The PDK used here is IHP SG13G2 with a modified .lib file: the timing, capacitance and power values were changed, while the .lef, .gds and wire RC files are unchanged. All results below are for the modified .lib, and differ from what the original PDK gives.

**config.mk**
```make
export PLATFORM = ihp-sg13g2
export DESIGN_NAME = fifo_wr_arbiter
export DESIGN_NICKNAME = d
export VERILOG_FILES = /design/src/rtl/fifo_arb_pkg.sv /design/src/rtl/rr_pick.sv /design/src/rtl/fifo_wr_arbiter.sv
export SDC_FILE = /design/constraint.sdc
export NUM_CORES = 1
export LEC_CHECK = 0
export BUFFER_PORTS_ARGS = -buffer_cell sg13g2_buf_2
export CAP_MARGIN = 20
export CELL_PAD_IN_SITES_DETAIL_PLACEMENT = 1
export CELL_PAD_IN_SITES_GLOBAL_PLACEMENT = 1
export CORE_MARGIN = 20
export CORE_UTILIZATION = 36
export DETAILED_ROUTE_END_ITERATION = 6
export LIB_FILES = /design/modified/sg13g2_stdcell_typ_1p20V_25C.lib
export PLACE_DENSITY = 0.9
export SETUP_SLACK_MARGIN = 0.05
export SKIP_CTS_REPAIR_TIMING = 1
export SYNTH_ARGS = -nofsm -noshare
export SYNTH_HDL_FRONTEND = slang
export SYNTH_SLANG_ARGS = --single-unit
```
**constraint.sdc**
```tcl
create_clock -name w_clk -period 3.1 [get_ports w_clk]
set_input_delay 0.31 -clock w_clk [delete_from_list [all_inputs] [get_ports w_clk]]
set_output_delay 0.31 -clock w_clk [all_outputs]
set_load 0.005 [all_outputs]
```
**src/rtl/fifo_arb_pkg.sv**
```systemverilog
// Shared types and helpers for the FIFO write-port round-robin arbiter.
// Holds the FSM state encoding, a constant clog2 and the default burst cap.
package fifo_arb_pkg;

   localparam logic [0:0] S_IDLE  = 1'b0;
   localparam logic [0:0] S_BURST = 1'b1;

   typedef enum logic [0:0] {
      IDLE  = S_IDLE,
      BURST = S_BURST
   } state_t;

   localparam int DEF_MAXBURST = 16;

   function automatic int clog2(input int value);
      int r;
      r = 0;
      while ((1 << r) < value) r++;
      return r;
   endfunction

endpackage

```
**src/rtl/rr_pick.sv**
```systemverilog
// Combinational round-robin selector: first set request bit strictly after
// ptr, wrapping modulo NREQ; ptr itself has the lowest priority.
module rr_pick
   import fifo_arb_pkg::*;
#(
   parameter int NREQ = 4,
   parameter int IDXW = clog2(NREQ)
) (
   input  logic [NREQ-1:0] req,
   input  logic [IDXW-1:0] ptr,
   output logic [NREQ-1:0] winner,
   output logic [IDXW-1:0] index,
   output logic            any
);

   logic [IDXW-1:0] cand;

   always_comb begin
      // NOTE: every output gets a default first so no path through the loop infers a latch.
      winner = '0;
      index  = '0;
      any    = 1'b0;
      cand   = '0;
      for (int k = 1; k <= NREQ; k++) begin
         cand = IDXW'((int'(ptr) + k) % NREQ);
         if (!any && req[cand]) begin
            any          = 1'b1;
            winner[cand] = 1'b1;
            index        = cand;
         end
      end
   end

endmodule

```
**src/rtl/fifo_wr_arbiter.sv**
```systemverilog
// Round-robin arbiter sharing one async-FIFO write port among NREQ requesters.
// Define FIFO_WR_ARB_WATERMARK_EN to grant only when a full burst fits.
module fifo_wr_arbiter
   import fifo_arb_pkg::*;
#(
   parameter int NREQ      = 4,
   parameter int DATAWIDTH = 8,
   parameter int ADDRWIDTH = 6,
   parameter int FIFODEPTH = 44,
   parameter int MAXBURST  = DEF_MAXBURST
) (
   input  logic                      w_clk,
   input  logic                      w_rst_n,
   input  logic [NREQ-1:0]           req_valid,
   input  logic [NREQ-1:0]           req_last,
   input  logic [NREQ*DATAWIDTH-1:0] req_data,
   output logic [NREQ-1:0]           req_ack,
   output logic [NREQ-1:0]           grant,
   output logic                      fifo_w_en,
   output logic [DATAWIDTH-1:0]      fifo_w_data,
   input  logic                      fifo_w_full,
   input  logic [ADDRWIDTH:0]        fifo_w_counter,
   output logic                      burst_trunc
);

   localparam int IDXW = clog2(NREQ);
   localparam int BW   = clog2(MAXBURST + 1);
   localparam int AW1  = ADDRWIDTH + 1;
   localparam logic [BW-1:0] BEAT_LAST = BW'(MAXBURST - 1);

   state_t          state;
   logic [IDXW-1:0] rr_ptr;
   logic [BW-1:0]   beat_cnt;

   logic [NREQ-1:0] winner;
   logic [IDXW-1:0] win_idx;
   logic            win_any;
   logic            room;
   logic            accept;
   logic            last_hit;

   rr_pick #(
      .NREQ (NREQ),
      .IDXW (IDXW)
   ) u_rr_pick (
      .req    (req_valid),
      .ptr    (rr_ptr),
      .winner (winner),
      .index  (win_idx),
      .any    (win_any)
   );

`ifdef FIFO_WR_ARB_WATERMARK_EN
   localparam logic [ADDRWIDTH:0] DEPTH_W = AW1'(FIFODEPTH);
   localparam logic [ADDRWIDTH:0] BURST_W = AW1'(MAXBURST);

   logic [ADDRWIDTH:0] free_words;

   // Unsigned subtraction at counter width; a granted burst always fits.
   assign free_words = DEPTH_W - fifo_w_counter;
   assign room       = (free_words >= BURST_W);
`else
   logic unused_counter;

   assign unused_counter = ^fifo_w_counter;
   assign room           = 1'b1;
`endif

   // grant is zero outside BURST, so ack and the write strobe are too.
   assign req_ack   = grant & req_valid & {NREQ{~fifo_w_full}};
   assign accept    = |req_ack;
   assign last_hit  = |(req_ack & req_last);
   assign fifo_w_en = accept;

   always_comb begin
      fifo_w_data = '0;
      for (int i = 0; i < NREQ; i++) begin
         if (grant[i]) fifo_w_data = fifo_w_data | req_data[i*DATAWIDTH +: DATAWIDTH];
      end
   end

   // NOTE: state registers use non-blocking assignments so every flop samples pre-edge values.
   always_ff @(posedge w_clk or negedge w_rst_n) begin
      if (!w_rst_n) begin
         state       <= IDLE;
         grant       <= '0;
         rr_ptr      <= IDXW'(NREQ - 1);
         beat_cnt    <= '0;
         burst_trunc <= 1'b0;
      end else begin
         burst_trunc <= 1'b0;
         case (state)
            IDLE: begin
               if (win_any && room) begin
                  grant    <= winner;
                  rr_ptr   <= win_idx;
                  beat_cnt <= '0;
                  state    <= BURST;
               end
            end
            BURST: begin
               if (accept) begin
                  beat_cnt <= beat_cnt + 1'b1;
                  if (last_hit) begin
                     grant <= '0;
                     state <= IDLE;
                  end else if (beat_cnt == BEAT_LAST) begin
                     grant       <= '0;
                     burst_trunc <= 1'b1;
                     state       <= IDLE;
                  end
               end
            end
            default: begin
               grant <= '0;
               state <= IDLE;
            end
         endcase
      end
   end

   a_grant_onehot : assert property (@(posedge w_clk) disable iff (!w_rst_n) $onehot0(grant));
   a_no_write_full : assert property (@(posedge w_clk) disable iff (!w_rst_n) !(fifo_w_en && fifo_w_full));
   a_idle_no_grant : assert property (@(posedge w_clk) disable iff (!w_rst_n) (state == IDLE) |-> (grant == '0));

endmodule
```
**ihp-sg13g2_excerpts/config.mk**
```make
# Some lines of ihp-sg13g2/config.mk
# The design's config.mk overrides what is set with ?=.
export DONT_USE_CELLS += \
sg13g2_lgcp_1 \
sg13g2_sighold \
sg13g2_slgcp_1 \
sg13g2_dfrbp_2
export CORE_MARGIN ?= 17.5
export PLACE_DENSITY ?= 0.65
export MIN_ROUTING_LAYER    ?= Metal2
export MAX_ROUTING_LAYER    ?= Metal5
```
**ihp-sg13g2_excerpts/tech.lef**
```lef
# Some lines of ihp-sg13g2/lef/sg13g2_tech.lef
LAYER Metal1
  TYPE ROUTING ;
  DIRECTION HORIZONTAL ;
  PITCH 0.42 ;
  WIDTH 0.16 ;
END Metal1
LAYER Metal2
  TYPE ROUTING ;
  DIRECTION VERTICAL ;
  PITCH 0.48 ;
  WIDTH 0.20 ;
END Metal2
LAYER Metal3
  TYPE ROUTING ;
  DIRECTION HORIZONTAL ;
  PITCH 0.42 ;
  WIDTH 0.20 ;
END Metal3
LAYER Metal4
  TYPE ROUTING ;
  DIRECTION VERTICAL ;
  PITCH 0.48 ;
  WIDTH 0.20 ;
END Metal4
LAYER Metal5
  TYPE ROUTING ;
  DIRECTION HORIZONTAL ;
  PITCH 0.42 ;
  WIDTH 0.20 ;
END Metal5
# Some lines of ihp-sg13g2/lef/sg13g2_stdcell.lef
SITE CoreSite
  CLASS CORE ;
  SIZE 0.48 BY 3.78 ;
END CoreSite
```
**ihp-sg13g2_excerpts/setRC.tcl**
```tcl
# Some lines of ihp-sg13g2/setRC.tcl
# Resistance in kohm and capacitance in pF, per um of wire. Final timing uses extracted values instead.
set_layer_rc -layer Metal2 -resistance 2.53519E-03 -capacitance 1.69121E-04
set_layer_rc -layer Metal3 -resistance 1.54329E-03 -capacitance 1.82832E-04
set_layer_rc -layer Metal4 -resistance 6.31424E-04 -capacitance 1.66454E-04
set_layer_rc -layer Metal5 -resistance 6.84051E-04 -capacitance 8.57431E-05
set_wire_rc -signal -resistance 2.07259E-03 -capacitance 1.73072E-04
set_wire_rc -clock -resistance 2.48603E-03 -capacitance 1.44812E-04
```
**ihp-sg13g2_excerpts/modified/cells.lib**
```liberty
/* modified .lib: these are not the original PDK's values */
/* An excerpt, not the whole library; the values are the modified ones that the flow read. It holds,
   for a selection of cell families, the type with the most total area after synthesis of run 1. It
   also covers part of the worst setup path after layout of run 1. Delay tables are given for some
   arcs of that path, cut to the rows and columns near its slews and loads. The other tables are
   samples, cut to their first index points. Other cells, attributes and tables are omitted. */
/* /design/modified/sg13g2_stdcell_typ_1p20V_25C.lib (modified) */
library (sg13g2_stdcell_typ_1p20V_25C) {
  delay_model : table_lookup;
  capacitive_load_unit (1,pf);
  leakage_power_unit : "1pW";
  time_unit : "1ns";
  voltage_unit : "1V";
  input_threshold_pct_fall : 50;
  input_threshold_pct_rise : 50;
  nom_voltage : 1.2;
  output_threshold_pct_fall : 50;
  output_threshold_pct_rise : 50;
  slew_lower_threshold_pct_fall : 20;
  slew_lower_threshold_pct_rise : 20;
  slew_upper_threshold_pct_fall : 80;
  slew_upper_threshold_pct_rise : 80;
  power_lut_template (POWER_7x7ds1) {
    variable_1 : input_transition_time;
    variable_2 : total_output_net_capacitance;
  }
  lu_table_template (TIMING_DELAY_7x7ds1) {
    variable_1 : input_net_transition;
    variable_2 : total_output_net_capacitance;
  }
  power_lut_template (passive_POWER_7x1ds1) {
    variable_1 : input_transition_time;
  }
  cell (sg13g2_a22oi_1) {
    area : 10.8486;
    cell_leakage_power : 199.966;
    pin (Y) {
      direction : "output";
      function : "!((A1*A2)+(B1*B2))";
      timing () {
        related_pin : "A1";
        timing_sense : negative_unate;
        timing_type : combinational;
        cell_rise (TIMING_DELAY_7x7ds1) {
          index_1 ("0.0186, 0.0966");
          index_2 ("0.001, 0.0234, 0.039");
          values ( \
            "0.0584013, 0.200394, 0.2978", \
            "0.0885902, 0.236364, 0.334174" \
          );
        }
      }
      internal_power () {
        related_pin : "B2";
        rise_power (POWER_7x7ds1) {
          index_1 ("0.0186, 0.0966, 0.174");
          index_2 ("0.001, 0.0234, 0.039");
          values ( \
            "0.00416912, 0.0045628, 0.00454379", \
            "0.00374248, 0.00419849, 0.00429583", \
            "0.00382691, 0.00416722, 0.00415347" \
          );
        }
      }
    }
    pin (A1) {
      direction : "input";
      capacitance : 0.00316568;
    }
    pin (A2) {
      direction : "input";
      capacitance : 0.0031576;
    }
    pin (B1) {
      direction : "input";
      capacitance : 0.00309863;
    }
    pin (B2) {
      direction : "input";
      capacitance : 0.0030757;
    }
  }
  cell (sg13g2_buf_2) {
    area : 9.072;
    pin (X) {
      direction : "output";
      function : "A";
      timing () {
        related_pin : "A";
        timing_sense : positive_unate;
        timing_type : combinational;
        cell_rise (TIMING_DELAY_7x7ds1) {
          index_1 ("0.0186, 0.0966, 0.174");
          index_2 ("0.001, 0.0468");
          values ( \
            "0.058311, 0.13125", \
            "0.0972487, 0.171312", \
            "0.122442, 0.198046" \
          );
        }
        cell_fall (TIMING_DELAY_7x7ds1) {
          index_1 ("0.3294, 0.6408, 1.263");
          index_2 ("0.001, 0.0468");
          values ( \
            "0.161027, 0.23329", \
            "0.208384, 0.289696", \
            "0.265574, 0.362281" \
          );
        }
      }
    }
    pin (A) {
      direction : "input";
      capacitance : 0.00293357;
    }
  }
  cell (sg13g2_buf_8) {
    area : 23.5872;
    cell_leakage_power : 852.009;
    pin (X) {
      direction : "output";
      function : "A";
    }
    pin (A) {
      direction : "input";
      capacitance : 0.00959367;
    }
  }
  cell (sg13g2_dfrbpq_1) {
    area : 48.9888;
    cell_leakage_power : 694.302;
    pin (Q) {
      direction : "output";
      function : "IQ";
      timing () {
        related_pin : "CLK";
        timing_sense : non_unate;
        timing_type : rising_edge;
        cell_rise (TIMING_DELAY_7x7ds1) {
          index_1 ("0.0186, 0.0966");
          index_2 ("0.001, 0.0234, 0.039");
          values ( \
            "0.118797, 0.168383, 0.201303", \
            "0.147351, 0.197374, 0.230382" \
          );
        }
      }
    }
    pin (CLK) {
      direction : "input";
      capacitance : 0.00288047;
      internal_power () {
        rise_power (passive_POWER_7x1ds1) {
          index_1 ("0.0186, 0.0966, 0.174");
          values ( \
            "0.0141399, 0.0136454, 0.0136792" \
          );
        }
      }
    }
    pin (D) {
      direction : "input";
      capacitance : 0.0014764;
    }
    pin (RESET_B) {
      direction : "input";
      capacitance : 0.00529013;
    }
    ff (IQ,IQN) {
      clear : "RESET_B'";
      clocked_on : "CLK";
      next_state : "D";
    }
  }
  cell (sg13g2_inv_1) {
    area : 5.4432;
    cell_leakage_power : 80.0141;
    pin (Y) {
      direction : "output";
      function : "!(A)";
      timing () {
        related_pin : "A";
        timing_sense : negative_unate;
        timing_type : combinational;
        cell_rise (TIMING_DELAY_7x7ds1) {
          index_1 ("0.0186, 0.0966");
          index_2 ("0.001, 0.0234");
          values ( \
            "0.0160405, 0.0662196", \
            "0.0310701, 0.0993556" \
          );
        }
      }
    }
    pin (A) {
      direction : "input";
      capacitance : 0.00255203;
    }
  }
  cell (sg13g2_mux4_1) {
    area : 38.1024;
    cell_leakage_power : 339.432;
    pin (X) {
      direction : "output";
      function : "(A0*(!S0*!S1))+(A1*(S0*!S1))+(A2*(!S0*S1))+(A3*(S0*S1))";
      timing () {
        related_pin : "A0";
        timing_sense : positive_unate;
        timing_type : combinational;
        cell_rise (TIMING_DELAY_7x7ds1) {
          index_1 ("0.0186, 0.0966, 0.174");
          index_2 ("0.001, 0.0234");
          values ( \
            "0.141618, 0.22369", \
            "0.175559, 0.257771", \
            "0.203943, 0.287131" \
          );
        }
      }
    }
    pin (A0) {
      direction : "input";
      capacitance : 0.00233722;
    }
    pin (A1) {
      direction : "input";
      capacitance : 0.00231818;
    }
    pin (A2) {
      direction : "input";
      capacitance : 0.00233608;
    }
    pin (A3) {
      direction : "input";
      capacitance : 0.00238796;
    }
    pin (S0) {
      direction : "input";
      capacitance : 0.00692898;
    }
    pin (S1) {
      direction : "input";
      capacitance : 0.00421516;
    }
  }
  cell (sg13g2_nand2_1) {
    area : 7.2576;
    cell_leakage_power : 61.7467;
    pin (Y) {
      direction : "output";
      function : "!(A*B)";
      internal_power () {
        related_pin : "B";
        rise_power (POWER_7x7ds1) {
          index_1 ("0.0186, 0.0966");
          index_2 ("0.001, 0.0234, 0.039");
          values ( \
            "0.00218669, 0.00235208, 0.00232441", \
            "0.00201568, 0.00219948, 0.00220531" \
          );
        }
      }
    }
    pin (A) {
      direction : "input";
      capacitance : 0.00242418;
    }
    pin (B) {
      direction : "input";
      capacitance : 0.00250162;
    }
  }
  cell (sg13g2_nand3b_1) {
    area : 12.7008;
    pin (Y) {
      direction : "output";
      function : "!(!A_N*B*C)";
      timing () {
        related_pin : "A_N";
        timing_sense : positive_unate;
        timing_type : combinational;
        cell_rise (TIMING_DELAY_7x7ds1) {
          index_1 ("0.0186, 0.0966");
          index_2 ("0.001, 0.0234");
          values ( \
            "0.0730275, 0.158935", \
            "0.117502, 0.204251" \
          );
        }
      }
    }
    pin (A_N) {
      direction : "input";
      capacitance : 0.00186695;
    }
    pin (B) {
      direction : "input";
      capacitance : 0.0024974;
    }
    pin (C) {
      direction : "input";
      capacitance : 0.00251147;
    }
  }
  cell (sg13g2_nand4_1) {
    area : 10.8864;
    pin (Y) {
      direction : "output";
      function : "!(A*B*C*D)";
      timing () {
        related_pin : "D";
        timing_sense : negative_unate;
        timing_type : combinational;
        cell_fall (TIMING_DELAY_7x7ds1) {
          index_1 ("0.0966, 0.174");
          index_2 ("0.0234, 0.039");
          values ( \
            "0.38568, 0.54915", \
            "0.41687, 0.581056" \
          );
        }
      }
    }
    pin (A) {
      direction : "input";
      capacitance : 0.00241167;
    }
    pin (B) {
      direction : "input";
      capacitance : 0.00252869;
    }
    pin (C) {
      direction : "input";
      capacitance : 0.00254442;
    }
    pin (D) {
      direction : "input";
      capacitance : 0.00251945;
    }
  }
  cell (sg13g2_nor2_1) {
    area : 7.2576;
    cell_leakage_power : 75.4604;
    pin (Y) {
      direction : "output";
      function : "!(A+B)";
      timing () {
        related_pin : "A";
        timing_sense : negative_unate;
        timing_type : combinational;
        cell_rise (TIMING_DELAY_7x7ds1) {
          index_1 ("0.0186, 0.0966");
          index_2 ("0.001, 0.0234, 0.039");
          values ( \
            "0.0457232, 0.18848, 0.286339", \
            "0.0715156, 0.222404, 0.320592" \
          );
        }
      }
    }
    pin (A) {
      direction : "input";
      capacitance : 0.00258458;
    }
    pin (B) {
      direction : "input";
      capacitance : 0.0024812;
    }
  }
  cell (sg13g2_o21ai_1) {
    area : 9.072;
    cell_leakage_power : 197.558;
    pin (Y) {
      direction : "output";
      function : "!((A1+A2)*B1)";
      timing () {
        related_pin : "A1";
        timing_sense : negative_unate;
        timing_type : combinational;
        cell_rise (TIMING_DELAY_7x7ds1) {
          index_1 ("0.0186, 0.0966");
          index_2 ("0.001, 0.0234, 0.039");
          values ( \
            "0.0655047, 0.219154, 0.324364", \
            "0.0934413, 0.250911, 0.356399" \
          );
        }
      }
    }
    pin (A1) {
      direction : "input";
      capacitance : 0.0032704;
    }
    pin (A2) {
      direction : "input";
      capacitance : 0.00324038;
    }
    pin (B1) {
      direction : "input";
      capacitance : 0.00311334;
    }
  }
  cell (sg13g2_or2_1) {
    area : 9.072;
    cell_leakage_power : 91.916;
    pin (X) {
      direction : "output";
      function : "(A+B)";
      timing () {
        related_pin : "A";
        timing_sense : positive_unate;
        timing_type : combinational;
        cell_rise (TIMING_DELAY_7x7ds1) {
          index_1 ("0.0186, 0.0966");
          index_2 ("0.001, 0.0234");
          values ( \
            "0.074404, 0.16149", \
            "0.12346, 0.211237" \
          );
        }
      }
    }
    pin (A) {
      direction : "input";
      capacitance : 0.00269094;
    }
    pin (B) {
      direction : "input";
      capacitance : 0.00250386;
    }
  }
  cell (sg13g2_xor2_1) {
    area : 14.5152;
    cell_leakage_power : 219.932;
    pin (X) {
      direction : "output";
      function : "(A^B)";
      timing () {
        related_pin : "A";
        timing_sense : non_unate;
        timing_type : combinational;
        cell_rise (TIMING_DELAY_7x7ds1) {
          index_1 ("0.0186, 0.0966, 0.174");
          index_2 ("0.001, 0.0234, 0.039");
          values ( \
            "0.0522663, 0.169694, 0.250119", \
            "0.0777322, 0.199153, 0.27984", \
            "0.0933165, 0.223951, 0.305314" \
          );
        }
      }
    }
    pin (A) {
      direction : "input";
      capacitance : 0.0052282;
    }
    pin (B) {
      direction : "input";
      capacitance : 0.00467341;
    }
  }
}
```
Results with the modified .lib:
Cells and area after synthesis of run 1, for the excerpt's cell types
- cells by type (library cell ; count ; area of all instances (um2)):
    dfrbpq_1 ; 13 ; 636.9
    a22oi_1 ; 19 ; 206.1
    nand2_1 ; 20 ; 145.2
    o21ai_1 ; 16 ; 145.2
    nor2_1 ; 13 ; 94.3
    inv_1 ; 14 ; 76.2
    buf_8 ; 3 ; 70.8
    nand3b_1 ; 5 ; 63.5
    nand4_1 ; 4 ; 43.5
    xor2_1 ; 3 ; 43.5
    mux4_1 ; 1 ; 38.1
    buf_2 ; 2 ; 18.1
    or2_1 ; 2 ; 18.1
    types not in the excerpt (13) ; 36 ; 368.3
    all cells ; 151 ; 1967.9

Slew, load and delay along the final worst setup path of run 1
Extracted parasitics: loads include the wires, and delays are computed at the effective capacitance, not at the whole load.
- path kind: input to output
- arrival at the input port: 0.3100 ns
- arc by arc (library cell ; timing arc ; edge in and out ; wire delay to the input (ns) ; slew at the input (ns) ; fanout ; output load (pF) ; arc delay (ns)):
    buf_2 ; A to X ; rise to rise ; 0.0001 ; 0.0001 ; 4 ; 0.0132 ; 0.0684
    nand3b_1 ; A_N to Y ; rise to rise ; 0.0002 ; 0.0382 ; 3 ; 0.0152 ; 0.1386
    nand4_1 ; D to Y ; rise to fall ; 0.0002 ; 0.1092 ; 7 ; 0.0270 ; 0.4281
    buf_2 ; A to X ; fall to fall ; 0.0005 ; 0.4223 ; 1 ; 0.0078 ; 0.1862
- arrival: 1.1324 ns
- required time: 2.7900 ns
- path slack: 1.6576 ns

Results with the modified .lib:
==> results.md, run 1 <==
- Top cells by area, synth: dfrbpq_1 32%, a22oi_1 10%, nand2_1 7.4%, o21ai_1 7.4%, nor2_1 4.8%
- Crit path from: fifo_w_full
- Internal power: 0.4587 mW
- Reg2Reg Depth: 5
- Tmin final: 1442 ps
- Share of cells above drive strength 1: 0.3102
- DRC: 0
- IO buf count: 60
- Startpoint types: input pin
- RSZ-0062 raised after global routing: false
- Clk sinks: 13
- Largest net degree at the start of global routing: 9
- Die H: 114.0 um
- Core box area: 4997 um2
- Netlist cell types: 26
- FF-to-FF Start: grant[0]
- Count leader, synth: nand2_1
- Worst Setup EP: fifo_w_en
- Pre-CTS WS: 1625 ps
- Clock skew: 2.756 ps
- IO Pins: 68
- CTS buffer count: 3
- Setup TNS: 0 ps
- Drt pass-1 iters: 6
- Status: finished clean
- Inserted Diodes: 0
- Initial Util: 0.3940
- CTS tree: built
- Final nets: 267
- Most Used Layer, Global Route: Metal2
- Synth top area share: 0.3236
- Setup violators final: 0
- Final HPWL DP: 5253 um
- Hold crit path type: flip-flop to flip-flop
- Global-route usage over all layers: 0.06495
- Via count of the routed design: 1345
- Synth Register Bits: 13
- Max clock buf depth: 2
- Synth area leader: dfrbpq_1
- CTS Root Cell: buf_4
- Mapped Area: 1969 um2
- Well Taps: 0
- H-Tree Level Count: 1
- Die ar.: 12980 um2
- Hold slack: 274.3 ps
- Seq pwr share: 0.621
- Max cap viols: 0
- First-pass GRT wire length: 9532 um
- Max-slew headroom: 0.8316
- Avg WL per Cell: 28.61 um
- P&R area growth vs syn: 28.02%
- Crit path required time: 2790 ps
- Final slew viol count: 0
- Crit Path Class: input pin to primary output
- Metal4 GRT Util: 0.0007536
- GR Util Metal2: 0.1684
- Commonest cells post-synth: 20 x nand2_1, 19 x a22oi_1, 16 x o21ai_1
- Primary FF master, synth: dfrbpq_1
- Peak Freq: 0.6933 GHz
- Tightest Pin Transition: 422.3 ps
- Grt Metal3 use: 0.09938
- DR iter-0 viols: 82
- Final Cell Area: 2520 um2
- Crit. End Element: primary output
- Synth warnings: 1
- Maximum vdd drop: 2.374 mV
- R2R setup slack: 1790 ps
- Pwr Density: 222.4 nW/um2
- Worst-skew pair later-pin latency: 180 ps
- Number of global-route vias before repair: 1405
- Vias/cell: 6.227
- Total gr overflow: 0
- Switching part of the total: 0.1814
- Final period utilization: 0.4653
- Rows: 18
- Drt total wl: 6179 um
- Setup slack after layout: 1658 ps
- Antenna violations before repair: 0
- Crit path max fanout: 7
- Syn Nets: 201
- Pins over their fanout limit: 0
- Cell Area, Placed: 2468 um2
- Avg Cell Area, Syn: 13.04 um2
- Final core utilization: 0.5044
- Register area share after synthesis: 0.3236
- DRT antenna net count: 0
- Leak Pwr: 118.0 nW
- WP data arrival: 1130 ps
- Synth Instances: 151
- Terminus of the critical flop-to-flop path: grant[1]
- Clock network fraction of total power: 0.169
- Fin. Hold Viols: 0
- Comb pwr share: 0.210
- GPL Wtd Cong: 0.5030
- Switch Pwr: 0.1017 mW
- Clock slew at reported path FFs: 50 ps
- Die W: 114.0 um
## cell type report
| class | instances | area [um2] |
|---|---|---|
| fillers | 392 | 2477 |
| multi-input cells | 115 | 1138 |
| flip-flops and latches | 13 | 636.9 |
| repair buffers | 70 | 616.9 |
| inverters | 14 | 76.20 |
| clock buffers | 4 | 52.62 |
## stage by stage
stage	cells	power (mW)
3_5_place_dp	212	0.4692
5_1_grt	216	0.5818
3_3_place_gp	212	0.4605
2_1_floorplan	151	0.4205
4_1_cts	216	0.5611
6_report	216	0.5605
## worst min-delay path by stage
stage                            from          end  cells after the start
after CTS                 beat_cnt[0]  beat_cnt[0]                      1
after floorplan           beat_cnt[0]  beat_cnt[0]                      1
after detailed placement  beat_cnt[0]  beat_cnt[0]                      1
final                     beat_cnt[0]  beat_cnt[0]                      1
after global routing      beat_cnt[0]  beat_cnt[0]                      1
after global placement    beat_cnt[3]  beat_cnt[3]                      2
## worst max-delay path, cell delays in order
cell,delay (ps)
buf_2,70
nand3b_1,140
nand4_1,430
buf_2,190
## layer usage
metal | share of wire | wire, um
Metal2 | 0.51 | 3180
Metal3 | 0.46 | 2873
Metal4 | 0.020 | 125
Metal5 | 0 | 0
## cell families (layout without fill, tap and decap cells)
| kind of cell | Yosys count | count (layout) | share of synthesized area |
|---|---|---|---|
| AND/OR/NAND/NOR | 62 | 62 | 0.2711 |
| AO/OA/AOI/OAI | 47 | 47 | 0.2486 |
| buffers and inverters | 23 | 88 | 0.09865 |
| flip-flops | 13 | 13 | 0.3236 |
| XOR/XNOR | 4 | 4 | 0.02950 |
| multiplexers | 2 | 2 | 0.02858 |
## registers in the layout (all words and copies together) (netlist names)
register	cells
burst_trunc	1
beat_cnt	5
state	1
grant	4
rr_ptr	2
## cells in the final DEF, fill, tap and decap left out
cell type,n
dfrbpq_1,13
mux4_1,1
xnor2_1,1
nand2b_1,4
nor4_1,2
nand3b_1,5
buf_4,3
nor2_1,13
nand2_1,20
a21oi_2,2
or2_2,1
nor2b_1,3
a22oi_1,19
a21oi_1,6
xor2_1,3
inv_1,14
o21ai_1,16
mux2_1,1
nand3_1,5
buf_1,10
a21o_1,2
or2_1,2
nor3_1,3
buf_2,61
nand4_1,4
a221oi_1,2
## power by group through the flow
stage	combinational [mW]	sequential, mW	clock [mW]
6_report	0.118	0.348	0.0947
5_1_grt	0.127	0.350	0.104
4_1_cts	0.117	0.348	0.0956
3_5_place_dp	0.117	0.352	0
3_3_place_gp	0.110	0.350	0
2_1_floorplan	0.0747	0.346	0
No activity file was read; power rests on OpenSTA's default activity.
==> run 2: changes to the inputs <==
CORE_UTILIZATION = 33   (was 36)
PLACE_DENSITY = 0.84   (was 0.9)
clock period = 1.5 ns   (was 3.1 ns; I/O delays follow)
Results with the modified .lib:
==> run 2 against run 1 <==
Effect of this change: power is 110% higher; die area is 5.8% higher; via count is 2.2% lower; critical path type is now flip-flop to flip-flop; largest power group unchanged.
==> results.md, run 2 (synthesis gave the netlist of run 1 again) <==
- Status: finished clean
- Hold crit path type: input pin to async pin
- Metal4 GRT Util: 0 (-0.0007536)
- Global-route usage over all layers: 0.05763 (-0.007322)
- Leak Pwr: 140.5 nW (+19%)
- Clock slew at reported path FFs: 50 ps (about the same)
- Clk sinks: 13 (unchanged)
- Crit path required time: 1580 ps (-1210 ps)
- CTS Root Cell: buf_4
- GPL Wtd Cong: 0.5151 (+2.4%)
- Final HPWL DP: 5014 um (-4.5%)
- Non-Filler Instances: 218 (+0.93%)
- DRC: 0 (unchanged)
- Maximum vdd drop: 2.435 mV (+2.6%)
- Inserted Diodes: 0 (unchanged)
- Die W: 117.2 um (+2.9%)
- Max-slew headroom: 0.8455 (+0.01392)
- Rows: 19 (+1)
- Vias/cell: 6.037 (-3.1%)
- Most Used Layer, Global Route: Metal2
- Crit Path Class: flip-flop to flip-flop
- Final nets: 269 (+0.75%)
- Max clock buf depth: 2 (unchanged)
- Final period utilization: 0.8374
- Final slew viol count: 0 (unchanged)
- Fin. Hold Viols: 0 (unchanged)
- Total gr overflow: 0 (unchanged)
- Crit-path leading delay family: simple AND/OR/NAND/NOR gates
- Layout fillers: 442 (+13%)
- First-pass GRT wire length: 8899 um (-6.6%)
- WP data arrival: 1340 ps (+210 ps)
- GR Util Metal2: 0.1658 (-0.002672)
- Number of global-route vias before repair: 1312 (-6.6%)
- Max cap viols: 0 (unchanged)
- Crit path max fanout: 7 (unchanged)
- Largest net degree at the start of global routing: 9 (unchanged)
- Biggest register: beat_cnt
- IO buf count: 60 (unchanged)
- CTS tree: built
- Peak Freq: 0.7962 GHz
- Drt total wl: 5938 um (-3.9%)
- Grt Metal3 use: 0.07633 (-0.02305)
- Crit-path cells: nand3b_1 -> nand4_1 -> nand2_1 -> a21oi_2 -> nor3_1
- Biggest regs: beat_cnt: 5 flops, grant: 4 flops, rr_ptr: 2 flops
- Via count of the routed design: 1316 (-2.2%)
- Antenna violations before repair: 0 (unchanged)
- Pwr Density: 457.6 nW/um2 (+110%)
- Pins over their fanout limit: 0 (unchanged)
- Placed cells: 214 (+0.94%)
- Core box area: 5516 um2 (+10%)
- Drt pass-1 iters: 4 (-2)
- Crit. End Element: flip-flop
- CP max stage cell: nand4_1
- Avg WL per Cell: 27.24 um (-4.8%)
- IO Pins: 68 (unchanged)
- Worst-skew pair later-pin latency: 190 ps (about the same)
- Initial Util: 0.3569 (-0.03706)
- CTS buffer count: 3 (unchanged)
- Most frequent cells in the layout: 62 x buf_2, 20 x nand2_1, 19 x a22oi_1, 16 x o21ai_1, 14 x inv_1
- Clock skew: 6.884 ps (+4.127 ps)
- Number of buffers and inverters on the critical path: 0 (-2)
- Die H: 117.2 um (+2.9%)
- RSZ-0062 raised after global routing: false
- Tightest Pin Transition: 387.4 ps (-34.90 ps)
- Number of flip-flops in the largest register: 5 (unchanged)
- FF-to-FF Start: grant[1]
- Die ar.: 13740 um2 (+5.8%)
- Hold slack: 171.1 ps (-103.2 ps)
- DRT antenna net count: 0 (unchanged)
- DR iter-0 viols: 55 (-33%)
- Share of cells above drive strength 1: 0.3119 (+0.001741)
- Setup violators final: 0 (unchanged)
- Setup TNS: 0 ps (unchanged)
- Max incr delay on CP: 390 ps (-40 ps)
- P&R area growth vs syn: 28.85%
- Commonest non-fill, non-tap cell in the layout: buf_2
- H-Tree Level Count: 1 (unchanged)
- Tmin final: 1256 ps
- Crit path from: grant[1]
- Startpoint types: flip-flop
- Well Taps: 0 (unchanged)
-- run 2: changes by cell type in the layout (fill, tap and decap cells not counted), sizes merged --
cell / before / now
buf: 74 / 76
-- run 2: power by group --
part | switching [mW] | total [mW] | internal [mW]
Clock | 0.0759 | 0.197 | 0.121
Sequential | 0.0376 | 0.719 | 0.681
Combinational | 0.0971 | 0.245 | 0.148
Total | 0.211 | 1.16 | 0.950
-- run 2: worst reg2reg max path, stage delays in order, from the launching register on --
cell,delay [ps]
dfrbpq_1,180
nand3b_1,120
nand4_1,390
nand2_1,240
a21oi_2,110
nor3_1,130
-- run 2: path summary, 6_finish.rpt --
kind | end | slack [ps] | cells past startpoint
setup / recovery | grant[1] | 240 | 5
hold / removal | beat_cnt[4] | 170 | 1
setup reg to reg | grant[1] | 240 | 5
hold reg to reg | beat_cnt[0] | 270 | 1
max in group asynchronous | grant[2] | 1040 | 2
min in group w_clk | grant[2] | 250 | 3
-- run 2: per-layer routing --
metal	wire length, um	vias up
Metal1	-	680
Metal2	3638	625
Metal3	2246	11
Metal4	52	0
Metal5	0	-
-- run 2: cell type report --
type	instances	area (um2)	share of cell area
Timing Repair Buffer	72	633.2	0.2496
Multi-Input combinational cell	115	1138	0.4485
Clock buffer	4	52.62	0.02074
Inverter	14	76.20	0.03004
Sequential cell	13	636.9	0.2511
-- run 2: through the flow --
step                      power [mW]  cell area, um2    util  setup slack, ps
after floorplan               0.8690            1969       -            460.1
after global placement        0.9604            2484  0.4503            162.7
after detailed placement      0.9666            2484  0.4503            150.9
after CTS                      1.165            2537  0.4599            242.5
after global routing           1.194            2537  0.4599            63.34
final                          1.161            2537  0.4599            244.0
==> run 3: changes to the inputs <==
ABC_AREA = 1   (was unset)
CORE_UTILIZATION = 30   (was 33)
PLACE_DENSITY = 0.8   (was 0.84)
clock period = 1.15 ns   (was 1.5 ns; I/O delays follow)
Results with the modified .lib:
==> run 3 against run 2 <==
Effect of this change: the run now ends with negative setup slack unresolved; synthesized area up 8.8%; synthesized cell count up 26%; global-route usage down 0.18 points; critical path type unchanged.
==> results.md, run 3 <==
- Final HPWL DP: 5562 um (+11%)
- Max-slew headroom: 0.9033 (+0.05777)
- Register area: 638.7 um2 (+0.28%)
- Synth top area share: 0.2973 (-0.02633)
- Total gr overflow: 0 (unchanged)
- Synth Register Bits: 13 (unchanged)
- IO Pins: 68 (unchanged)
- Final slew viol count: 0 (unchanged)
- DRC: 0 (unchanged)
- FF-to-FF Start: rr_ptr[0]
- Metal4 routed wirelength: 70 um (+35%)
- Die ar.: 15500 um2 (+13%)
- Tmin final: 1202 ps (-54.50 ps)
- Crit path max fanout: 7 (unchanged)
- R2R setup slack: -50 ps (-300 ps)
- Clock slew at reported path FFs: 50 ps (about the same)
- Internal power: 2.373 mW (+150%)
- Clock skew: 1.421 ps (-5.463 ps)
- Pins over their fanout limit: 0 (unchanged)
- Initial Util: 0.3214 (-0.03555)
- Clk sinks: 13 (unchanged)
- Avg Cell Area, Syn: 11.28 um2 (-13%)
- Setup slack after layout: -51.53 ps (-295.5 ps)
- Final core utilization: 0.4588 (-0.001092)
- Drt pass-1 iters: 4 (unchanged)
- Failing checks: negative setup slack
- Metal2 wire length: 3448 um (-5.2%)
- Inserted Diodes: 0 (unchanged)
- DRT antenna net count: 0 (unchanged)
- DR iter-0 viols: 76 (+38%)
- Setup violators final: 10 (+10)
- Max cap viols: 0 (unchanged)
- First-pass GRT wire length: 9856 um (+11%)
- RSZ-0062 raised after global routing: true
- Final nets: 338 (+26%)
- H-Tree Level Count: 1 (unchanged)
- Mapped Area: 2143 um2 (+8.8%)
- Die W: 124.5 um (+6.2%)
- Crit Path Class: flip-flop to flip-flop
- Switch Pwr: 0.9708 mW (+360%)
- Largest net degree at the start of global routing: 9 (unchanged)
- Most frequent cells in the layout: 63 x buf_2, 40 x nor2_1, 31 x buf_1, 30 x inv_1, 17 x a22oi_1
- Netlist cell types: 19 (-27%)
- Maximum vdd drop: 8.344 mV (+240%)
- WP data arrival: 1310 ps (-30 ps)
- Biggest register: beat_cnt
- Leak Pwr: 167.7 nW (+19%)
- Setup TNS: -205.3 ps (-205.3 ps)
- Comb pwr share: 0.589 (+0.378)
- Peak Freq: 0.8323 GHz (+4.5%)
- Clock network fraction of total power: 0.079 (-0.091)
- Die H: 124.5 um (+6.2%)
- Tightest Pin Transition: 242.5 ps (-144.9 ps)
- CTS buffer count: 3 (unchanged)
- IO buf count: 60 (unchanged)
- Fin. Hold Viols: 0 (unchanged)
- Drt total wl: 6444 um (+8.5%)
- Number of global-route vias before repair: 1520 (+16%)
- Status: finished with violations
- Vias/cell: 5.275 (-13%)
- CTS tree: built
- Syn Nets: 240 (+19%)
- GPL Wtd Cong: 0.5910 (+15%)
- Hold crit path type: input pin to async pin
- Well Taps: 0 (unchanged)
- Reg2Reg Depth: 10 (+5)
- Switching part of the total: 0.2903 (+0.1088)
- Startpoint types: flip-flop
- Count leader, synth: nor2_1
- Register area share after synthesis: 0.2973 (-0.02633)
- Avg WL per Cell: 22.45 um (-18%)
- Share of cells above drive strength 1: 0.3206 (+0.008631)
- Crit. End Element: flip-flop
- Top cells by area, synth: dfrbpq_1 30%, nor2_1 15%, a22oi_1 8.6%, inv_1 7.6%, nand2_1 6.4%
- Synth warnings: 1 (unchanged)
- Max clock buf depth: 2 (unchanged)
- Area of the multi-input gates: 1355 um2 (+19%)
- Placed cells: 277 (+29%)
- Pwr Density: 1093 nW/um2 (+140%)
- Final period utilization: 1.045 (+0.2075)
- Synth Instances: 190 (+26%)
- CTS Root Cell: buf_4
- Terminus of the critical flop-to-flop path: beat_cnt[4]
- Core box area: 6668 um2 (+21%)
- Seq pwr share: 0.332 (-0.287)
- Primary FF master, synth: dfrbpq_1
- Rows: 21 (+2)
- Layout fillers: 552 (+25%)
- Synth area leader: dfrbpq_1
- Crit path required time: 1260 ps (-320 ps)
- Worst-skew pair later-pin latency: 190 ps (about the same)
- Commonest non-fill, non-tap cell in the layout: buf_2
- Number of flip-flops in the largest register: 5 (unchanged)
- Biggest regs: beat_cnt: 5 flops, grant: 4 flops, rr_ptr: 2 flops
- Non-Filler Instances: 287 (+32%)
- P&R area growth vs syn: 42.76%
- Via count of the routed design: 1514 (+15%)
- Routed Metal3 length: 2925 um (+30%)
- Antenna violations before repair: 0 (unchanged)
- Global-route usage over all layers: 0.05581 (-0.001815)
- Commonest cells post-synth: 45 x nor2_1, 30 x inv_1, 19 x nand2_1
run 3: changes by cell type in the layout (fill, tap and decap cells not counted), sizes merged, moves of 3 or more:
cell	change
and2	+12
and3	+8
buf	+24
inv	+16
nand2b	-3
nand3	-5
nand3b	-5
nand4	-4
nor2	+37
nor2b	+4
nor3	+8
o21ai	-11
or2	-3
run 3: how the worst max path moves through the flow:
stage / from / endpoint / slack, ps / depth (start not counted)
after CTS: rr_ptr[0] / beat_cnt[4] / -100 / 10
final: rr_ptr[0] / beat_cnt[4] / -50 / 10
after global placement: rr_ptr[0] / grant[0] / -60 / 11
after global routing: rr_ptr[0] / grant[0] / -180 / 14
after floorplan: grant[1] / grant[0] / 120 / 10
after detailed placement: rr_ptr[0] / beat_cnt[4] / -90 / 10
run 3: metal layers:
metal | vias up | track usage | part of all wire
Metal1 | 820 | - | -
Metal2 | 685 | 0.1442 | 0.54
Metal3 | 9 | 0.08627 | 0.45
Metal4 | 0 | 0 | 0.011
Metal5 | - | 0 | 0
run 3: final cells by class:
cell class                      instances  area share
Timing Repair Buffer                   96      0.2776
Multi-Input combinational cell        144      0.4431
Clock buffer                            4     0.01720
Sequential cell                        13      0.2088
Inverter                               30     0.05338
run 3: logic make-up (layout without fill, tap and decap cells):
group | Yosys count | count (layout) | share of synthesized area
DFF | 13 | 13 | 0.2973
AOI/OAI and AO/OA | 31 | 31 | 0.1505
xor gates and xnor gates | 2 | 2 | 0.01355
and+or+nand+nor | 111 | 111 | 0.4379
buffers and inverters | 33 | 130 | 0.1008
run 3: per-stage QoR:
stage | setup WS [ps] | instance area [um2] | power (mW) | hold slack (ps)
floorplan | 123.2 | 2143 | 2.248 | 188.7
finish | -51.53 | 3059 | 3.344 | 149.6
global route | -177.5 | 3059 | 3.568 | 152.2
global placement | -59.45 | 2859 | 2.825 | 239.6
detailed placement | -87.23 | 2859 | 2.862 | 244.4
CTS | -95.58 | 2912 | 3.129 | 149.3
run 3: worst max-delay path, cell delays in order (launching register included):
cell	delay, ps
dfrbpq_2	190
buf_8	90
nor2_2	40
nor3_2	140
nor2_2	100
a21oi_2	130
a21oi_2	100
nor2_2	150
nor2b_1	70
nor2_1	80
inv_1	30
run 3: power groups by stage:
| stage | Combinational (mW) | Sequential (mW) | Clock [mW] |
|---|---|---|---|
| floorplan | 1.13 | 1.12 | 0 |
| global placement | 1.71 | 1.12 | 0 |
| detailed placement | 1.74 | 1.12 | 0 |
| CTS | 1.75 | 1.10 | 0.272 |
| global route | 2.16 | 1.12 | 0.289 |
| finish | 1.97 | 1.11 | 0.265 |
